Note: the PDK is modified. The flow below ran on IHP SG13G2 with a modified .lib file, in which the cells' delays, pin capacitances and power were randomly rescaled. The results are therefore not those of the original IHP SG13G2. The other PDK files (.lef, .gds, wire RC) are unchanged.

==> src/rtl/freq_input_filter.sv <==
// freq_input_filter: synchronises, deglitches and prescales a raw field input
// ahead of the frequency counter, exporting edge and glitch statistics.
module freq_input_filter #(
    parameter int FILTER_LEN = 8,
    parameter int PRESCALE_W = 8,
    parameter int GLITCH_W   = 16
) (
    input  logic                  clk,
    input  logic                  rst_n,
    input  logic                  SIGNAL_IN,
    input  logic                  enable,
    input  logic                  invert,
    input  logic [PRESCALE_W-1:0] prescale,
    output logic                  sig_filt,
    output logic                  sig_div,
    output logic [31:0]           edge_count,
    output logic [GLITCH_W-1:0]   glitch_count
);
    localparam int SW = $clog2(FILTER_LEN + 1);
    localparam logic [SW-1:0] LAST = SW'(FILTER_LEN - 1);

    logic [1:0]            sync_q;
    logic                  filt_q, filt_d, div_q, div_d;
    logic [SW-1:0]         stab_q, stab_d;
    logic [PRESCALE_W-1:0] dcnt_q, dcnt_d;
    logic [31:0]           edge_q, edge_d;
    logic [GLITCH_W-1:0]   glitch_q, glitch_d;
    logic                  s, diff, accept, rise;

    // A level returning to sig_filt before acceptance is a rejected glitch.
    always_comb begin
        s        = sync_q[1] ^ invert;
        diff     = s != filt_q;
        accept   = enable && diff && stab_q == LAST;
        rise     = accept && s;
        filt_d   = accept ? s : filt_q;
        stab_d   = (!enable || !diff || accept) ? '0 : stab_q + 1'b1;
        glitch_d = (enable && !diff && stab_q != '0 && glitch_q != '1) ? glitch_q + 1'b1 : glitch_q;
        edge_d   = rise ? edge_q + 32'd1 : edge_q;
        div_d    = rise && dcnt_q >= prescale;
        dcnt_d   = (!enable || div_d) ? '0 : rise ? dcnt_q + 1'b1 : dcnt_q;
    end

    always_ff @(posedge clk or negedge rst_n) begin
        if (!rst_n) begin
            sync_q   <= '0;
            filt_q   <= 1'b0;
            div_q    <= 1'b0;
            stab_q   <= '0;
            dcnt_q   <= '0;
            edge_q   <= '0;
            glitch_q <= '0;
        end else begin
            sync_q   <= {sync_q[0], SIGNAL_IN};
            filt_q   <= filt_d;
            div_q    <= div_d;
            stab_q   <= stab_d;
            dcnt_q   <= dcnt_d;
            edge_q   <= edge_d;
            glitch_q <= glitch_d;
        end
    end

    assign sig_filt     = filt_q;
    assign sig_div      = div_q;
    assign edge_count   = edge_q;
    assign glitch_count = glitch_q;
endmodule

==> config.mk <==
export PLATFORM = ihp-sg13g2
export DESIGN_NAME = freq_input_filter
export DESIGN_NICKNAME = d
export VERILOG_FILES = /design/src/rtl/freq_input_filter.sv
export SDC_FILE = /design/constraint.sdc
export NUM_CORES = 1
export LEC_CHECK = 0
export BUFFER_PORTS_ARGS = -buffer_cell sg13g2_buf_4
export CAP_MARGIN = 25
export CELL_PAD_IN_SITES_DETAIL_PLACEMENT = 2
export CELL_PAD_IN_SITES_GLOBAL_PLACEMENT = 2
export CORE_MARGIN = 24
export CORE_UTILIZATION = 40
export DETAILED_ROUTE_END_ITERATION = 12
export HOLD_SLACK_MARGIN = 0.02
export LIB_FILES = /design/modified/sg13g2_stdcell_typ_1p20V_25C.lib
export PLACE_DENSITY_LB_ADDON = 0.25
export SKIP_LAST_GASP = 1
export SYNTH_ARGS = -nofsm -noshare
export SYNTH_HDL_FRONTEND = slang
export SYNTH_SLANG_ARGS = --single-unit
==> constraint.sdc <==
create_clock -name clk -period 5.9 [get_ports clk]
set_input_delay 0 -clock clk [delete_from_list [all_inputs] [get_ports clk]]
set_output_delay 0 -clock clk [all_outputs]
set_load 0.01 [all_outputs]
==> ihp-sg13g2_excerpts/config.mk <==
# From ihp-sg13g2/config.mk (excerpt)
# The design's config.mk overrides what is set with ?=.
export DONT_USE_CELLS += \
sg13g2_lgcp_1 \
sg13g2_sighold \
sg13g2_slgcp_1 \
sg13g2_dfrbp_2
export IO_PLACER_V ?= Metal2
export IO_PLACER_H ?= Metal3
export CORE_MARGIN ?= 17.5
export PLACE_DENSITY ?= 0.65
export MIN_ROUTING_LAYER    ?= Metal2
export MAX_ROUTING_LAYER    ?= Metal5
==> ihp-sg13g2_excerpts/tech.lef <==
# From ihp-sg13g2/lef/sg13g2_tech.lef (excerpt)
LAYER Metal1
  TYPE ROUTING ;
  DIRECTION HORIZONTAL ;
  PITCH 0.42 ;
  WIDTH 0.16 ;
END Metal1
LAYER Metal2
  TYPE ROUTING ;
  DIRECTION VERTICAL ;
  PITCH 0.48 ;
  WIDTH 0.20 ;
END Metal2
LAYER Metal3
  TYPE ROUTING ;
  DIRECTION HORIZONTAL ;
  PITCH 0.42 ;
  WIDTH 0.20 ;
END Metal3
LAYER Metal4
  TYPE ROUTING ;
  DIRECTION VERTICAL ;
  PITCH 0.48 ;
  WIDTH 0.20 ;
END Metal4
LAYER Metal5
  TYPE ROUTING ;
  DIRECTION HORIZONTAL ;
  PITCH 0.42 ;
  WIDTH 0.20 ;
END Metal5
# From ihp-sg13g2/lef/sg13g2_stdcell.lef (excerpt)
SITE CoreSite
  CLASS CORE ;
  SIZE 0.48 BY 3.78 ;
END CoreSite
==> ihp-sg13g2_excerpts/setRC.tcl <==
# From ihp-sg13g2/setRC.tcl (excerpt)
# Resistance in kohm and capacitance in pF, per um of wire. Final timing uses extracted values instead.
set_layer_rc -layer Metal2 -resistance 2.53519E-03 -capacitance 1.69121E-04
set_layer_rc -layer Metal3 -resistance 1.54329E-03 -capacitance 1.82832E-04
set_layer_rc -layer Metal4 -resistance 6.31424E-04 -capacitance 1.66454E-04
set_layer_rc -layer Metal5 -resistance 6.84051E-04 -capacitance 8.57431E-05
set_wire_rc -signal -resistance 2.07259E-03 -capacitance 1.73072E-04
set_wire_rc -clock -resistance 2.48603E-03 -capacitance 1.44812E-04
==> ihp-sg13g2_excerpts/modified/cells.lib <==
/* modified .lib (not the original values) */
/* Excerpt of the modified library that the flow read. Cells: for some kinds of gate, the type with
   the most total area after synthesis (run 1). It also covers part of the worst setup path after
   layout (run 1). Some of that path's arcs have their delay table, with only the index points near
   the path's slews and loads. Where several tables fit an arc's edges, the slowest sets its delay;
   tables that set no delay on this path are left out. Further tables are examples, with their first
   few index points only. Other cells, attributes and tables are omitted. */
/* /design/modified/sg13g2_stdcell_typ_1p20V_25C.lib (modified) */
library (sg13g2_stdcell_typ_1p20V_25C) {
  delay_model : table_lookup;
  capacitive_load_unit (1,pf);
  leakage_power_unit : "1pW";
  time_unit : "1ns";
  voltage_unit : "1V";
  input_threshold_pct_fall : 50;
  input_threshold_pct_rise : 50;
  nom_voltage : 1.2;
  output_threshold_pct_fall : 50;
  output_threshold_pct_rise : 50;
  slew_lower_threshold_pct_fall : 20;
  slew_lower_threshold_pct_rise : 20;
  slew_upper_threshold_pct_fall : 80;
  slew_upper_threshold_pct_rise : 80;
  power_lut_template (POWER_7x7ds1) {
    variable_1 : input_transition_time;
    variable_2 : total_output_net_capacitance;
  }
  lu_table_template (TIMING_DELAY_7x7ds1) {
    variable_1 : input_net_transition;
    variable_2 : total_output_net_capacitance;
  }
  power_lut_template (passive_POWER_7x1ds1) {
    variable_1 : input_transition_time;
  }
  cell (sg13g2_a21oi_1) {
    area : 9.072;
    cell_leakage_power : 155.689;
    pin (Y) {
      direction : "output";
      function : "!((A1*A2)+B1)";
      timing () {
        related_pin : "A1";
        timing_sense : negative_unate;
        timing_type : combinational;
        cell_rise (TIMING_DELAY_7x7ds1) {
          index_1 ("0.0186, 0.0966, 0.174");
          index_2 ("0.001, 0.0234, 0.039");
          values ( \
            "0.0455029, 0.173342, 0.260674", \
            "0.0704684, 0.204827, 0.29257", \
            "0.0841345, 0.231298, 0.320158" \
          );
        }
      }
    }
    pin (A1) {
      direction : "input";
      capacitance : 0.00283308;
    }
    pin (A2) {
      direction : "input";
      capacitance : 0.00286652;
    }
    pin (B1) {
      direction : "input";
      capacitance : 0.00270559;
    }
  }
  cell (sg13g2_and4_1) {
    area : 14.5152;
    cell_leakage_power : 233.94;
    pin (X) {
      direction : "output";
      function : "(A*B*C*D)";
      timing () {
        related_pin : "A";
        timing_sense : positive_unate;
        timing_type : combinational;
        cell_rise (TIMING_DELAY_7x7ds1) {
          index_1 ("0.0186, 0.0966, 0.174");
          index_2 ("0.001, 0.0234, 0.039");
          values ( \
            "0.12061, 0.208449, 0.256751", \
            "0.152492, 0.241058, 0.289274", \
            "0.178531, 0.268069, 0.316606" \
          );
        }
      }
    }
    pin (A) {
      direction : "input";
      capacitance : 0.0030807;
    }
    pin (B) {
      direction : "input";
      capacitance : 0.00324453;
    }
    pin (C) {
      direction : "input";
      capacitance : 0.00323855;
    }
    pin (D) {
      direction : "input";
      capacitance : 0.00324889;
    }
  }
  cell (sg13g2_buf_2) {
    area : 9.072;
    cell_leakage_power : 366.721;
    pin (X) {
      direction : "output";
      function : "A";
      timing () {
        related_pin : "A";
        timing_sense : positive_unate;
        timing_type : combinational;
        cell_rise (TIMING_DELAY_7x7ds1) {
          index_1 ("0.0186, 0.0966");
          index_2 ("0.001, 0.0468");
          values ( \
            "0.0482187, 0.108534", \
            "0.0804172, 0.141662" \
          );
        }
      }
    }
    pin (A) {
      direction : "input";
      capacitance : 0.00358839;
    }
  }
  cell (sg13g2_dfrbpq_1) {
    area : 48.9888;
    cell_leakage_power : 775.984;
    pin (Q) {
      direction : "output";
      function : "IQ";
      timing () {
        related_pin : "CLK";
        timing_sense : non_unate;
        timing_type : rising_edge;
        cell_rise (TIMING_DELAY_7x7ds1) {
          index_1 ("0.0186, 0.0966");
          index_2 ("0.0234, 0.039, 0.0648");
          values ( \
            "0.203832, 0.243682, 0.309803", \
            "0.238926, 0.278883, 0.344674" \
          );
        }
      }
    }
    pin (CLK) {
      direction : "input";
      capacitance : 0.00324053;
      internal_power () {
        rise_power (passive_POWER_7x1ds1) {
          index_1 ("0.0186, 0.0966");
          values ( \
            "0.00972118, 0.00938124" \
          );
        }
      }
    }
    pin (D) {
      direction : "input";
      capacitance : 0.00166096;
    }
    pin (RESET_B) {
      direction : "input";
      capacitance : 0.00595139;
    }
    ff (IQ,IQN) {
      clear : "RESET_B'";
      clocked_on : "CLK";
      next_state : "D";
    }
  }
  cell (sg13g2_inv_1) {
    area : 5.4432;
    cell_leakage_power : 73.7137;
    pin (Y) {
      direction : "output";
      function : "!(A)";
      timing () {
        related_pin : "A";
        timing_sense : negative_unate;
        timing_type : combinational;
        cell_rise (TIMING_DELAY_7x7ds1) {
          index_1 ("0.0186, 0.0966");
          index_2 ("0.001, 0.0234");
          values ( \
            "0.0197421, 0.081501", \
            "0.0382401, 0.122284" \
          );
        }
      }
    }
    pin (A) {
      direction : "input";
      capacitance : 0.00352696;
    }
  }
  cell (sg13g2_nand2_1) {
    area : 7.2576;
    cell_leakage_power : 150.304;
    pin (Y) {
      direction : "output";
      function : "!(A*B)";
      internal_power () {
        related_pin : "B";
        rise_power (POWER_7x7ds1) {
          index_1 ("0.0186, 0.0966, 0.174");
          index_2 ("0.001, 0.0234, 0.039");
          values ( \
            "0.00210997, 0.00226955, 0.00224286", \
            "0.00194495, 0.00212231, 0.00212793", \
            "0.00207079, 0.0020556, 0.00209574" \
          );
        }
      }
    }
    pin (A) {
      direction : "input";
      capacitance : 0.00282821;
    }
    pin (B) {
      direction : "input";
      capacitance : 0.00291856;
    }
  }
  cell (sg13g2_nand4_1) {
    area : 10.8864;
    pin (Y) {
      direction : "output";
      function : "!(A*B*C*D)";
      timing () {
        related_pin : "B";
        timing_sense : negative_unate;
        timing_type : combinational;
        cell_fall (TIMING_DELAY_7x7ds1) {
          index_1 ("0.0966, 0.174, 0.3294");
          index_2 ("0.001, 0.0234");
          values ( \
            "0.14857, 0.430274", \
            "0.17677, 0.47674", \
            "0.217517, 0.561247" \
          );
        }
      }
    }
    pin (A) {
      direction : "input";
      capacitance : 0.00281361;
    }
    pin (B) {
      direction : "input";
      capacitance : 0.00295013;
    }
    pin (C) {
      direction : "input";
      capacitance : 0.00296849;
    }
    pin (D) {
      direction : "input";
      capacitance : 0.00293935;
    }
  }
  cell (sg13g2_nor2_2) {
    area : 10.8864;
    pin (Y) {
      direction : "output";
      function : "!(A+B)";
      timing () {
        related_pin : "A";
        timing_sense : negative_unate;
        timing_type : combinational;
        cell_rise (TIMING_DELAY_7x7ds1) {
          index_1 ("0.174, 0.3294, 0.6408");
          index_2 ("0.0234, 0.039");
          values ( \
            "0.188054, 0.245203", \
            "0.232225, 0.297956", \
            "0.296774, 0.3804" \
          );
        }
      }
    }
    pin (A) {
      direction : "input";
      capacitance : 0.00574529;
    }
    pin (B) {
      direction : "input";
      capacitance : 0.00554828;
    }
  }
  cell (sg13g2_nor3_1) {
    area : 9.072;
    cell_leakage_power : 149.282;
    pin (Y) {
      direction : "output";
      function : "!(A+B+C)";
    }
    pin (A) {
      direction : "input";
      capacitance : 0.00298087;
    }
    pin (B) {
      direction : "input";
      capacitance : 0.00299204;
    }
    pin (C) {
      direction : "input";
      capacitance : 0.00286977;
    }
  }
  cell (sg13g2_nor4_2) {
    area : 21.7728;
    pin (Y) {
      direction : "output";
      function : "!(A+B+C+D)";
      timing () {
        related_pin : "A";
        timing_sense : negative_unate;
        timing_type : combinational;
        cell_rise (TIMING_DELAY_7x7ds1) {
          index_1 ("0.0186, 0.0966, 0.174");
          index_2 ("0.001, 0.0468");
          values ( \
            "0.130109, 0.451753", \
            "0.159892, 0.48218", \
            "0.179377, 0.505035" \
          );
        }
      }
    }
    pin (A) {
      direction : "input";
      capacitance : 0.00570129;
    }
    pin (B) {
      direction : "input";
      capacitance : 0.00565999;
    }
    pin (C) {
      direction : "input";
      capacitance : 0.00561534;
    }
    pin (D) {
      direction : "input";
      capacitance : 0.00547863;
    }
  }
  cell (sg13g2_o21ai_1) {
    area : 9.072;
    cell_leakage_power : 292.538;
    pin (Y) {
      direction : "output";
      function : "!((A1+A2)*B1)";
      timing () {
        related_pin : "A1";
        timing_sense : negative_unate;
        timing_type : combinational;
        cell_rise (TIMING_DELAY_7x7ds1) {
          index_1 ("0.0186, 0.0966, 0.174");
          index_2 ("0.001, 0.0234");
          values ( \
            "0.0741941, 0.248226", \
            "0.105837, 0.284196", \
            "0.126411, 0.314979" \
          );
        }
      }
    }
    pin (A1) {
      direction : "input";
      capacitance : 0.00397843;
    }
    pin (A2) {
      direction : "input";
      capacitance : 0.00394191;
    }
    pin (B1) {
      direction : "input";
      capacitance : 0.00378736;
    }
  }
  cell (sg13g2_or4_1) {
    area : 14.5152;
    cell_leakage_power : 176.235;
    pin (X) {
      direction : "output";
      function : "(A+B+C+D)";
      timing () {
        related_pin : "C";
        timing_sense : positive_unate;
        timing_type : combinational;
        cell_fall (TIMING_DELAY_7x7ds1) {
          index_1 ("0.174, 0.3294, 0.6408");
          index_2 ("0.039, 0.0648");
          values ( \
            "0.315596, 0.373117", \
            "0.350228, 0.408267", \
            "0.402514, 0.461333" \
          );
        }
      }
    }
    pin (A) {
      direction : "input";
      capacitance : 0.00333833;
    }
    pin (B) {
      direction : "input";
      capacitance : 0.00322132;
    }
    pin (C) {
      direction : "input";
      capacitance : 0.00317906;
    }
    pin (D) {
      direction : "input";
      capacitance : 0.00307315;
    }
  }
  cell (sg13g2_xnor2_1) {
    area : 14.5152;
    cell_leakage_power : 401.22;
    pin (Y) {
      direction : "output";
      function : "!(A^B)";
      timing () {
        related_pin : "B";
        timing_sense : positive_unate;
        timing_type : combinational;
        when : "A";
        cell_fall (TIMING_DELAY_7x7ds1) {
          index_1 ("0.174, 0.3294");
          index_2 ("0.001, 0.0234");
          values ( \
            "0.155935, 0.27446", \
            "0.193194, 0.315018" \
          );
        }
      }
      internal_power () {
        related_pin : "B";
        rise_power (POWER_7x7ds1) {
          index_1 ("0.0186, 0.0966");
          index_2 ("0.001, 0.0234, 0.039");
          values ( \
            "0.0046137, 0.00459453, 0.00448986", \
            "0.00441813, 0.00450957, 0.00448735" \
          );
        }
      }
    }
    pin (A) {
      direction : "input";
      capacitance : 0.00713967;
    }
    pin (B) {
      direction : "input";
      capacitance : 0.00646215;
    }
  }
}
The following results are with the modified .lib, not the original.
# After elaboration in Yosys (flattened, before gate mapping)
# Cells that the tools add are included.
dict set report totals {
  regBits 64
  out_inout_bits 50
  wordCells 33
  input_bits 13
}
dict set report classes {
  eq_ne 3
  n_reduce_logical 14
  n_bitwise 1
  addsub 4
  n_mux 3
  n_lt_le_gt_ge 1
}
# operator count
set op_table {}
lappend op_table {{$add A32 B1 Y32 const B} 1}
lappend op_table {{$add A16 B1 Y16 const B} 1}
lappend op_table {{$mux W8} 2}
lappend op_table {{$ne A16 B16 Y1 const B} 1}
lappend op_table {{$add A8 B1 Y8 const B} 1}
lappend op_table {{$ge A8 B8 Y1} 1}
lappend op_table {{$logic_and A1 B1 Y1} 7}
lappend op_table {{$add A4 B1 Y4 const B} 1}
lappend op_table {{$eq A4 B3 Y1 const B} 1}
lappend op_table {{$mux W4} 1}
lappend op_table {{$reduce_bool A4 Y1} 1}
lappend op_table {{$logic_or A1 B1 Y1} 3}
lappend op_table {{$logic_not A1 Y1} 2}
lappend op_table {{$reduce_bool A2 Y1} 1}
lappend op_table {{$ne A1 B1 Y1} 1}
lappend op_table {{$xor A1 B1 Y1} 1}

# Depth between registers and ports, before layout
# Gate-level depths: netlist (run 1).
dict set report depth {
  ltp_word 8
  ltp_mapped 8
  mapped_depth_nobuf 7
}

# Worst setup path after synthesis (run 1)
# Ideal clock, no wire load.
dict set report synth_path {
  kind {register to register}
  startpoint {register stab_q[0]}
  endpoint {register edge_q[31] (netlist: edge_count[31])}
  synth_period_minus_slack_ns 2.320
  stages_incl_launch_ff 9
  t_arrival_ns 2.202
  setup_time_ns 0.118
  required_ns 5.782
  slack_ns 3.580
  path_buffers 1
  cell_sequence {dfrbpq_1 -> nand4_1 -> or4_1 -> buf_2 -> nor4_2 -> nand4_1 -> nor2_2 -> nand4_1 -> xnor2_1}
}
dict set report synth_between {
  elab_chain_cells 3
}
# element line_no
set synth_lines {}
lappend synth_lines {{from (decl)} 24} ;# logic [SW-1:0] stab_q, stab_d;
lappend synth_lines {{from (signal assigned)} 57} ;# stab_q <= stab_d;
lappend synth_lines {{$eq A4 B3 Y1} 34} ;# accept = enable && diff && stab_q == LAST;
lappend synth_lines {{$logic_and A1 B1 Y1} 34}
lappend synth_lines {{$logic_and A1 B1 Y1} 35} ;# rise = accept && s;
lappend synth_lines {{to (signal assigned)} 59} ;# edge_q <= edge_d;
lappend synth_lines {{to (decl)} 26} ;# logic [31:0] edge_q, edge_d;
# No other way between the ends.
# A chain may end at the register's enable or synchronous reset.

# Worst setup path after layout (run 1)
# Ends and elaborated chain as after synthesis.

# Use of the excerpt's cells after synthesis (run 1)
# lib_cell count total_area_um2
set synth_cells_by_type {}
lappend synth_cells_by_type {dfrbpq_1 64 3135.3}
lappend synth_cells_by_type {xnor2_1 45 653.2}
lappend synth_cells_by_type {nand2_1 28 203.2}
lappend synth_cells_by_type {nand4_1 13 141.5}
lappend synth_cells_by_type {nor3_1 11 99.8}
lappend synth_cells_by_type {inv_1 12 65.3}
lappend synth_cells_by_type {a21oi_1 7 63.5}
lappend synth_cells_by_type {o21ai_1 7 63.5}
lappend synth_cells_by_type {and4_1 3 43.5}
lappend synth_cells_by_type {or4_1 2 29.0}
lappend synth_cells_by_type {nor2_2 2 21.8}
lappend synth_cells_by_type {nor4_2 1 21.8}
lappend synth_cells_by_type {buf_2 1 9.1}
lappend synth_cells_by_type {{other types (13)} 76 778.3}
lappend synth_cells_by_type {{all cells} 272 5328.9}

# Cell delays on the worst setup path of the routed design (run 1)
# Extracted parasitics: loads include the wires, and delays are computed at the effective capacitance, not at the whole load.
dict set report layout_path_start {
  kind {register to register}
  launch_clk_at_ns 0.3144
}
# lib_cell arc edges wire_delay_in_ns in_slew_ns load_pF cell_delay_ns
set layout_path_arcs {}
lappend layout_path_arcs {dfrbpq_1 {CLK -> Q} {rise -> rise} 0.0000 0.0275 0.0277 0.2186}
lappend layout_path_arcs {nand4_1 {B -> Y} {rise -> fall} 0.0004 0.1086 0.0167 0.3523}
lappend layout_path_arcs {or4_1 {C -> X} {fall -> fall} 0.0001 0.3336 0.0398 0.3524}
lappend layout_path_arcs {nor4_2 {A -> Y} {fall -> rise} 0.0004 0.1407 0.0299 0.3754}
lappend layout_path_arcs {nand4_1 {D -> Y} {rise -> fall} 0.0008 0.3918 0.0266 0.6032}
lappend layout_path_arcs {nor2_2 {A -> Y} {fall -> rise} 0.0003 0.5076 0.0261 0.2820}
lappend layout_path_arcs {nand4_1 {D -> Y} {rise -> fall} 0.0002 0.2142 0.0072 0.2841}
lappend layout_path_arcs {xnor2_1 {B -> Y} {fall -> fall} 0.0000 0.1920 0.0022 0.1666}
dict set report layout_path_end {
  t_arrival_ns 2.9513
  required_ns 6.1003
  slack_ns 3.1490
}

The following results are with the modified .lib, not the original.
==> results of run 1 <==
## through the flow
stage | util [%] | setup slack [ps]
global route | 53.3 | 2850
global placement | 49.8 | 3240
finish | 53.3 | 3150
floorplan | - | 3580
CTS | 53.3 | 3100
detailed placement | 49.8 | 3120
## cells in the mapped netlist (all sizes together) (4+ instances only)
library cell and count:
a21oi 7, and2 4, dfrbpq 64, inv 12, nand2 28, nand2b 9, nand3 21, nand4 13
nor2 13, nor2b 4, nor3 11, nor4 5, o21ai 7, xnor2 45, xor2 10
## worst paths after layout
kind | start | end | slack [ps] | depth (start not counted)
setup / recovery | stab_q[0]$_DFF_PN0_ | edge_count[31]$_DFFE_PN0P_ | 3150 | 7
hold / removal | prescale[7] | dcnt_q[7]$_DFFE_PN0P_ | 30 | 4
setup reg to reg | stab_q[0]$_DFF_PN0_ | edge_count[31]$_DFFE_PN0P_ | 3150 | 7
hold reg to reg | sync_q[0]$_DFF_PN0_ | sync_q[1]$_DFF_PN0_ | 180 | 0
max in group asynchronous | rst_n | edge_count[31]$_DFFE_PN0P_ | 5020 | 5
min in group asynchronous | rst_n | glitch_count[4]$_DFFE_PN0P_ | 180 | 2
## metal layers
metal | share of wire [%] | global-route usage [%] | vias up
Metal1 | - | - | 1169
Metal2 | 55 | 14.9 | 1063
Metal3 | 44 | 8.48 | 13
Metal4 | 0.52 | 0 | 0
Metal5 | 0 | 0 | -
## worst max-delay path, stage by stage (launching register included)
cell and delay [ps]:
dfrbpq_1 220, nand4_1 350, or4_1 350, nor4_2 380
nand4_1 600, nor2_2 280, nand4_1 280, xnor2_1 170
## cell families (layout without fill, tap and decap cells)
logic type	count (synthesis)	count (layout)	share of synthesized area [%]
flops	64	64	58.8
compound gates	21	21	4.12
simple gates	119	119	20.7
buf+inv	13	104	1.40
xor+xnor	55	55	15.0
## sequential cells by signal, summed over array words and instances (netlist names)
register / cells
stab_q: 4
sig_filt: 1
dcnt_q: 8
edge_count: 32
glitch_count: 16
sig_div: 1
sync_q: 2
## report_power, final
part / internal [mW] / switching [mW]
registers: 0.533 / 0.0118
clock network: 0.125 / 0.136
logic: 0.0160 / 0.0222
total: 0.674 / 0.170
## final cells by class
type | instances | area share (%)
inverter | 12 | 0.970
sequential | 64 | 46.6
clock buffer | 17 | 5.82
timing repair buffer | 75 | 15.2
multi-input combinational | 195 | 31.5
## cells in the final DEF (no fill, tap or decap)
| master | Yosys | layout |
|---|---|---|
| buf_8 | 0 | 16 |
| nor2_2 | 2 | 2 |
| buf_1 | 0 | 10 |
| buf_4 | 0 | 63 |
| or2_1 | 1 | 1 |
| xor2_1 | 10 | 10 |
| and2_1 | 4 | 4 |
| a21o_1 | 3 | 3 |
| xnor2_1 | 45 | 45 |
| o21ai_1 | 7 | 7 |
| nand3_1 | 21 | 21 |
| nand2b_1 | 9 | 9 |
| nor4_2 | 1 | 1 |
| or3_1 | 2 | 2 |
| nor2_1 | 11 | 11 |
| nor3_1 | 11 | 11 |
| nor2b_1 | 4 | 4 |
| nor4_1 | 4 | 4 |
| nand4_1 | 13 | 13 |
| and3_1 | 3 | 3 |
| or4_1 | 2 | 2 |
| a21oi_1 | 7 | 7 |
| and4_1 | 3 | 3 |
| inv_1 | 12 | 12 |
| a221oi_1 | 3 | 3 |
| nand2_1 | 28 | 28 |
| a22oi_1 | 1 | 1 |
| dlygate4sd3_1 | 0 | 3 |
| dfrbpq_1 | 64 | 64 |
## timing repair
item,CTS,global route
endpoints found under the hold margin,10,0
setup buffers,0,0
hold buffers,3,0
==> summary.txt, run 1 <==
Run status: finished with violations
Failing checks: max-fanout violations
Largest net degree at the start of global routing: 17
Bufs on Longest Clock Path: 2
Chip width: 163 um
CTS tree: built
Area grow syn2layout: 26.4%
Critical path capture point type: register
N_diodes: 0
Total clock buffers created by CTS: 17
Share of layout cells above drive strength 1: 22.6%
Fin. max-slew vios: 0
Routed wire length: 10.3 mm
Vias per cell: 6.18
Mapped Nets: 285
WL Metal4: 54 um
Initial antenna violation count: 0
Die area: 26,700 um^2
Avg Inst Size Synth: 19.6 um^2
Post-CTS Resized: 0
Iter 0 DRT Violations: 93
Critical path class: reg2reg
Max VDD drop: 5000 uV
Synthesized flop and latch total: 64
Leakage: 820 nW
Mapped Area: 5330 um^2
Clk_skew: 3.95 ps
IO Port Bufs: 62
Wl on Metal2: 5.72 mm
Fillers: 757
HP Class: in2reg
# clock sinks: 64
Vias in the first global route: 2,529
N_taps: 0
Initial Util: 42.2%
DR vias: 2,245
# IOs: 63
Synthesized instance count: 272
DRC violations left: 0
CP max FO: 7
Register area: 3140 um^2
Die H: 163 um
Top FF cell, synth: dfrbpq_1
Max Cap Viol: 0
Clock Root Buffer: buf_4
Clock Latency Late Sink: 320 ps
Synth area leader: dfrbpq_1
Top cells by area, synth: dfrbpq_1 59%, xnor2_1 12%, nand2_1 3.8%, nand3_1 3.6%, xor2_1 2.7%
Post-route ant nets: 0
Final period util: 46.6%
Final Hold Viols: 0
Max-fanout violation count: 1
CP required: 6100 ps
Cell variety after synth: 26
Placed Cells: 343
TritonRoute pass-1 iters: 4
Worst Max-Slew Pin Slew: 708 ps
Layout Nets: 378
Core Area: 12,600 um^2
H-tree levels: 4
Wire length per cell: 28.4 um
Data arrival time of the worst path: 2950 ps
Crit path time final: 2750 ps
Global route overflow: 0
Achievable frequency: 364 MHz
Seq/Total Area, Yosys: 58.8%
Clock Pin Slew Worst Setup and Hold Paths: 30 ps
Setup TNS: 0 ps
Overall Global Routing Usage: 5.67%
Element type at the critical path start: register
Routed wl Metal3: 4.53 mm
Worst relative slew slack: 71.8%
GP Congestion: 0.511
Non-filler instance count after layout: 363
Dpl cell area: 6290 um^2
Power Total: 844 uW
RSZ-0062 raised after global routing: no
HPWL Detailed: 7.99 mm
Power per cell area: 125 nW/um^2
Design Area, Final: 6730 um^2
Worst hold slack: 34.1 ps
FP Rows: 29
Post-synth top area share: 58.8%
# setup viols final: 0
Area of the multi-input gates: 2120 um^2
First-pass GRT wire length: 16.9 mm
Synthesis warning total: 1
Power figures use the tool's default switching activity.
==> inputs of run 2 (changes only) <==
--- a/config.mk
+++ b/config.mk
@@ -5,12 +5,13 @@
 export SDC_FILE = /design/constraint.sdc
 export NUM_CORES = 1
 export LEC_CHECK = 0
+export ABC_AREA = 1
 export BUFFER_PORTS_ARGS = -buffer_cell sg13g2_buf_4
 export CAP_MARGIN = 25
 export CELL_PAD_IN_SITES_DETAIL_PLACEMENT = 2
 export CELL_PAD_IN_SITES_GLOBAL_PLACEMENT = 2
 export CORE_MARGIN = 24
-export CORE_UTILIZATION = 40
+export CORE_UTILIZATION = 33
 export DETAILED_ROUTE_END_ITERATION = 12
 export HOLD_SLACK_MARGIN = 0.02
 export LIB_FILES = /design/modified/sg13g2_stdcell_typ_1p20V_25C.lib
==> constraint.sdc (replaced) <==
create_clock -name clk -period 2.4 [get_ports clk]
set_input_delay 0 -clock clk [delete_from_list [all_inputs] [get_ports clk]]
set_output_delay 0 -clock clk [all_outputs]
set_load 0.01 [all_outputs]
The following results are with the modified .lib, not the original.
==> run 2 against run 1 <==
Against the previous run: the run ends with max-fanout violations, negative setup slack unresolved; routed wire length is 60% higher; combinational power rose to 5.8 times the previous value; final area grew 19%; sequential power up 150%; maximum frequency up 3.2%; non-clock buffer count grew 109; synthesized cell count rose by 20%; cell count rose by 49%; die area up 16%; global-route usage up 2.1 points; setup slack worse by 3400 ps; clock skew grew 9.3 ps; largest power group unchanged.
==> summary.txt, run 2 <==
CTS tree: built
# IOs: 63
FP Rows: 33
Post-synth top cells: 66 x inv_1, 64 x dfrbpq_1, 43 x nor2_1
Setup ws final: -266 ps
Element type at the critical path start: register
IO Port Bufs: 62
Avg Inst Size Synth: 16.6 um^2
Mapped Nets: 340
Achievable frequency: 375 MHz
Clock Pin Slew Worst Setup and Hold Paths: 30 ps
Initial Util: 34.0%
HP Class: in2reg
Power Total: 2.34 mW
Critical path class: reg2reg
Bufs on Longest Clock Path: 2
Area grow syn2layout: 47.0%
Max-fanout violation count: 1
Post-synth top area share: 57.7%
Vias per cell: 5.42
RSZ-0062 raised after global routing: yes
Iter 0 DRT Violations: 106
Data arrival time of the worst path: 2880 ps
Mapped Area: 5440 um^2
Routed wire length: 16.5 mm
Crit path largest cell delay: 340 ps
Total clock buffers created by CTS: 17
# setup viols final: 15
Power per cell area: 293 nW/um^2
Clock Latency Late Sink: 330 ps
Seq/Total Area, Yosys: 57.7%
Synthesized instance count: 327
Cell variety after synth: 28
Max Cap Viol: 0
WL Metal4: 400 um
Commonest cells after routing, fill and taps aside: 121 x buf_1, 64 x inv_1, 64 x buf_4, 58 x dfrbpq_1, 37 x nor2_1
Wire length per cell: 30.4 um
Post-Place Setup Slack: -233 ps
H-tree levels: 4
Run status: finished with violations
Synthesis warning total: 1
DRC violations left: 0
Wl on Metal2: 10.1 mm
N_taps: 0
Global route overflow: 0
DR vias: 2,933
Top sig layer: Metal4
Failing checks: max-fanout violations, negative setup slack
Final period util: 111%
CP max FO: 3
Top cells by area, synth: dfrbpq_1 58%, xnor2_1 6.7%, inv_1 6.6%, nor2_1 5.7%, nor3_1 3.7%
Synthesized flop and latch total: 64
Overall Global Routing Usage: 7.74%
Vias in the first global route: 3,429
First-pass GRT wire length: 26.2 mm
Top FF cell, synth: dfrbpq_1
Leading cell type in the layout, fill and taps excluded: buf_1
Largest net degree at the start of global routing: 17
Layout Nets: 541
Top-count cell post-synth: inv_1
CP required: 2610 ps
Initial antenna violation count: 0
Worst Max-Slew Pin Slew: 431 ps
Leakage: 1090 nW
Critical path's slowest cell: nand4_1
# clock sinks: 64
Share of layout cells above drive strength 1: 27.4%
CP delay by family, top: simple AND/OR/NAND/NOR gates
Chip width: 176 um
Crit path time final: 2670 ps
HPWL Detailed: 9.04 mm
N_diodes: 0
Max reg flops: 32
Post-route ant nets: 0
Clock Root Buffer: buf_4
Synth area leader: dfrbpq_1
Core Area: 16,000 um^2
TritonRoute pass-1 iters: 4
Max VDD drop: 6530 uV
Worst path cell trace: and2_2 -> nand2_2 -> buf_2 -> nor2_2 -> nand4_1 -> buf_2 -> nor4_2 -> nand4_1 -> buf_2 -> nor3_2 -> buf_1 -> nand3_1 -> buf_4 -> nor3_2 -> nand2_2 -> nor2_2 -> a21oi_2 -> nor2_2
Critical path capture point type: register
Fin. max-slew vios: 0
Die H: 176 um
WP buf/inv: 5
GP Congestion: 0.503
Routed wl Metal3: 5.93 mm
Die area: 31,100 um^2
Clk_skew: 13.2 ps
Final Hold Viols: 0
Worst relative slew slack: 82.8%
-- run 2: cell count changes in the layout (fill, tap and decap cells not counted), moves of 8 or more --
| cell | delta |
|---|---|
| inv_1 | +52 |
| xnor2_1 | -20 |
| a21oi_1 | +9 |
| nand4_1 | -8 |
| nor2_1 | +26 |
| nand3_1 | -10 |
| buf_1 | +111 |
| buf_2 | +9 |
| nand2_2 | +18 |
| nand2_1 | -23 |
-- run 2: metal layers --
metal,up-vias,GRT usage (%)
Metal1,1493,-
Metal4,0,0.711
Metal3,34,9.49
Metal5,-,0
Metal2,1406,22.3
-- run 2: worst paths after layout --
path,slack [ps],cells past startpoint,startpoint,to
worst max-delay path,-270,18,stab_q[1]$_DFF_PN0_,edge_count[23]$_DFFE_PN0P_
worst min-delay path,50,6,prescale[6],sig_div$_DFF_PN0_
worst max register to register,-270,18,stab_q[1]$_DFF_PN0_,edge_count[23]$_DFFE_PN0P_
worst min register to register,210,0,sync_q[0]$_DFF_PN0_,sync_q[1]$_DFF_PN0_
max in group asynchronous,1430,5,rst_n,sig_div$_DFF_PN0_
min in group asynchronous,170,2,rst_n,edge_count[2]$_DFFE_PN0P_
-- run 2: where the power goes --
group	total [mW]	switching [mW]	internal (mW)
sequential	1.35	0.0297	1.32
combinational	0.222	0.139	0.0823
clock	0.774	0.423	0.351
-- run 2: cell type report --
class                   count  area, um^2
clock buffers              32         501
flip-flops and latches     64        3150
fillers                  1025        7990
repair buffers            184        1880
inverters                  67         374
multi-input cells         194        2090
-- run 2: tightest hold or removal path: cells and delay by family --
family          cells  cell delay, ps
buf+inv             2              90
compound gates      3             190
simple gates        1              60
-- run 2: metrics by stage --
step	instance area (um^2)	TNS, ps	std cells	util (%)	hold slack (ps)
global route	7990	-6710	541	50.0	59.9
finish	7990	-1710	541	50.0	45.9
floorplan	5440	-626	327	-	29.7
detailed placement	6540	-2370	416	40.9	87.6
CTS	8010	-105	567	50.1	48.2
global placement	6540	0	416	40.9	87.6
-- run 2: kinds of logic (layout without fill, tap and decap cells) --
kind of cell,Yosys count,after routing,share of synthesized area (%)
compound gates,29,29,5.07
simple gates,129,129,20.6
xor+xnor,36,36,9.61
flops,64,64,57.7
buf+inv,69,283,7.04
-- run 2: what timing repair did --
action | in CTS | in global routing
hold buffers | 4 | 0
gates resized for setup | 17 | 42
endpoints found under the hold margin | 15 | 0
setup endpoints to repair | 18 | 31
pin swaps | 14 | 25
setup buffers | 117 | 25
==> inputs of run 3 (changes only) <==
--- a/config.mk
+++ b/config.mk
@@ -11,7 +11,7 @@
 export CELL_PAD_IN_SITES_DETAIL_PLACEMENT = 2
 export CELL_PAD_IN_SITES_GLOBAL_PLACEMENT = 2
 export CORE_MARGIN = 24
-export CORE_UTILIZATION = 33
+export CORE_UTILIZATION = 36
 export DETAILED_ROUTE_END_ITERATION = 12
 export HOLD_SLACK_MARGIN = 0.02
 export LIB_FILES = /design/modified/sg13g2_stdcell_typ_1p20V_25C.lib
==> constraint.sdc (replaced) <==
create_clock -name clk -period 2.5 [get_ports clk]
set_input_delay 0 -clock clk [delete_from_list [all_inputs] [get_ports clk]]
set_output_delay 0 -clock clk [all_outputs]
set_load 0.01 [all_outputs]
The following results are with the modified .lib, not the original.
==> run 3 against run 2 <==
Against the previous run: the run still ends with max-fanout violations, negative setup slack unresolved; setup slack improved by 210 ps; global-route usage fell by 1.3 points; clock power fell by 7.9%; core utilization rose by 2.1 points; final area fell by 6.2%; cell count fell by 8.9%; highest routed layer unchanged; largest power group unchanged.
==> summary.txt, run 3 (synthesis gave the netlist of run 2 again) <==
Layout Nets: 493
Max Cap Viol: 0
Final period util: 102%
Total clock buffers created by CTS: 17
Overall Global Routing Usage: 6.46%
Clock Root Buffer: buf_4
Data arrival time of the worst path: 2770 ps
Vias in the first global route: 3,050
Commonest cells after routing, fill and taps aside: 79 x buf_1, 65 x inv_1, 65 x buf_4, 60 x dfrbpq_1, 40 x nor2_1
Fin. max-slew vios: 0
H-tree levels: 4
CP required: 2710 ps
Share of layout cells above drive strength 1: 24.1%
Final Hold Viols: 0
Wire length per cell: 27.5 um
GP Congestion: 0.479
Wl on Metal2: 8.02 mm
Max-fanout violation count: 1
Setup ws final: -61.1 ps
TritonRoute pass-1 iters: 4
# setup viols final: 2
RSZ-0062 raised after global routing: yes
# clock sinks: 64
Routed wl Metal3: 5.46 mm
CP max FO: 5
Bufs on Longest Clock Path: 2
Power per cell area: 295 nW/um^2
Achievable frequency: 390 MHz
Routed wire length: 13.6 mm
Largest net degree at the start of global routing: 17
Vias per cell: 5.40
Chip width: 171 um
Pint: 1.68 mW
Run status: finished with violations
Critical path capture point type: register
Die H: 171 um
Post-route ant nets: 0
Max VDD drop: 8650 uV
Post-Place Setup Slack: -192 ps
Global route overflow: 0
Worst Max-Slew Pin Slew: 409 ps
Crit path time final: 2560 ps
Initial Util: 37.8%
HP Class: in2reg
Clk_skew: 3.95 ps
Critical path class: reg2reg
Switching power: 534 uW
Worst relative slew slack: 83.7%
IO Port Bufs: 62
DR vias: 2,662
Element type at the critical path start: register
Gate power share: 9.5%
Iter 0 DRT Violations: 104
# IOs: 63
WL Metal4: 80 um
Core Area: 14,400 um^2
FP Rows: 31
N_diodes: 0
Net Sw Frac: 24.1%
N_taps: 0
Initial antenna violation count: 0
Clock share of power: 32.2%
Clock Latency Late Sink: 320 ps
Die area: 29,200 um^2
HPWL Detailed: 8.94 mm
First-pass GRT wire length: 21.0 mm
Area grow syn2layout: 37.9%
Util after Layout: 52.1%
DRC violations left: 0
Leading cell type in the layout, fill and taps excluded: buf_1
Clock Pin Slew Worst Setup and Hold Paths: 30 ps
Leakage: 945 nW
CTS tree: built
Failing checks: max-fanout violations, negative setup slack
Reg power frac: 58.2%
Max reg flops: 32
-- run 3: cell count changes in the layout (fill, tap and decap cells not counted), sizes merged --
cell  before  now
buf      212  164
-- run 3: timing repair --
item,in CTS,in global routing
endpoints found under the hold margin,11,0
pin swaps,2,14
resized for setup,8,19
hold buffers,4,0
setup endpoints to repair,18,23
setup buffers,37,26
-- run 3: final timing paths --
check / cells after the start / startpoint / end / slack, ps
worst min register to register: 0 / sync_q[0]$_DFF_PN0_ / sync_q[1]$_DFF_PN0_ / 180
worst max-delay path: 16 / stab_q[0]$_DFF_PN0_ / edge_count[23]$_DFFE_PN0P_ / -60
worst min-delay path: 6 / prescale[6] / sig_div$_DFF_PN0_ / 60
min in group asynchronous: 2 / rst_n / edge_count[31]$_DFFE_PN0P_ / 190
worst max register to register: 16 / stab_q[0]$_DFF_PN0_ / edge_count[23]$_DFFE_PN0P_ / -60
max in group asynchronous: 5 / rst_n / sig_div$_DFF_PN0_ / 1550
-- run 3: power groups by stage --
stage	Sequential [mW]	Clock (mW)	Combinational [mW]
final	1.29	0.713	0.211
after global placement	1.29	0	0.130
after CTS	1.29	0.721	0.190
after floorplan	1.31	0	0.0326
after global routing	1.29	0.777	0.234
after detailed placement	1.30	0	0.134
-- run 3: cell type report --
cell class,count,area (um^2)
clock buffers,32,501
fillers,903,6900
inverters,67,372
multi-input cells,194,1990
flip-flops and latches,64,3140
repair buffers,136,1500
-- run 3: stage by stage --
step | hold WS (ps) | instance area (um^2) | TNS (ps) | cells | total power [mW]
floorplan | 29.7 | 5440 | -144 | 327 | 1.34
global placement | 88.1 | 6460 | 0 | 405 | 1.42
detailed placement | 88.6 | 6460 | -2050 | 405 | 1.43
CTS | 46.7 | 7320 | 0 | 478 | 2.20
global route | 74.7 | 7500 | -1310 | 493 | 2.30
finish | 56.8 | 7500 | -76.3 | 493 | 2.21
-- run 3: routing by layer --
metal	part of all wire (%)	GRT usage (%)
Metal4	0.59	0.155
Metal5	0	0
Metal2	59	17.0
Metal3	40	9.53
-- run 3: critical path, stage by stage, from the launching register on --
cell and delay, ps:
dfrbpq_2 180, and2_2 130, nand2_2 120, nor2_2 110
nand4_1 170, buf_2 130, nor4_2 180, nand4_1 210
buf_2 120, nor3_2 150, nand3_1 180, buf_2 110
nor3_2 160, nand2_2 160, buf_1 100, nor4_1 160
nor2_1 70
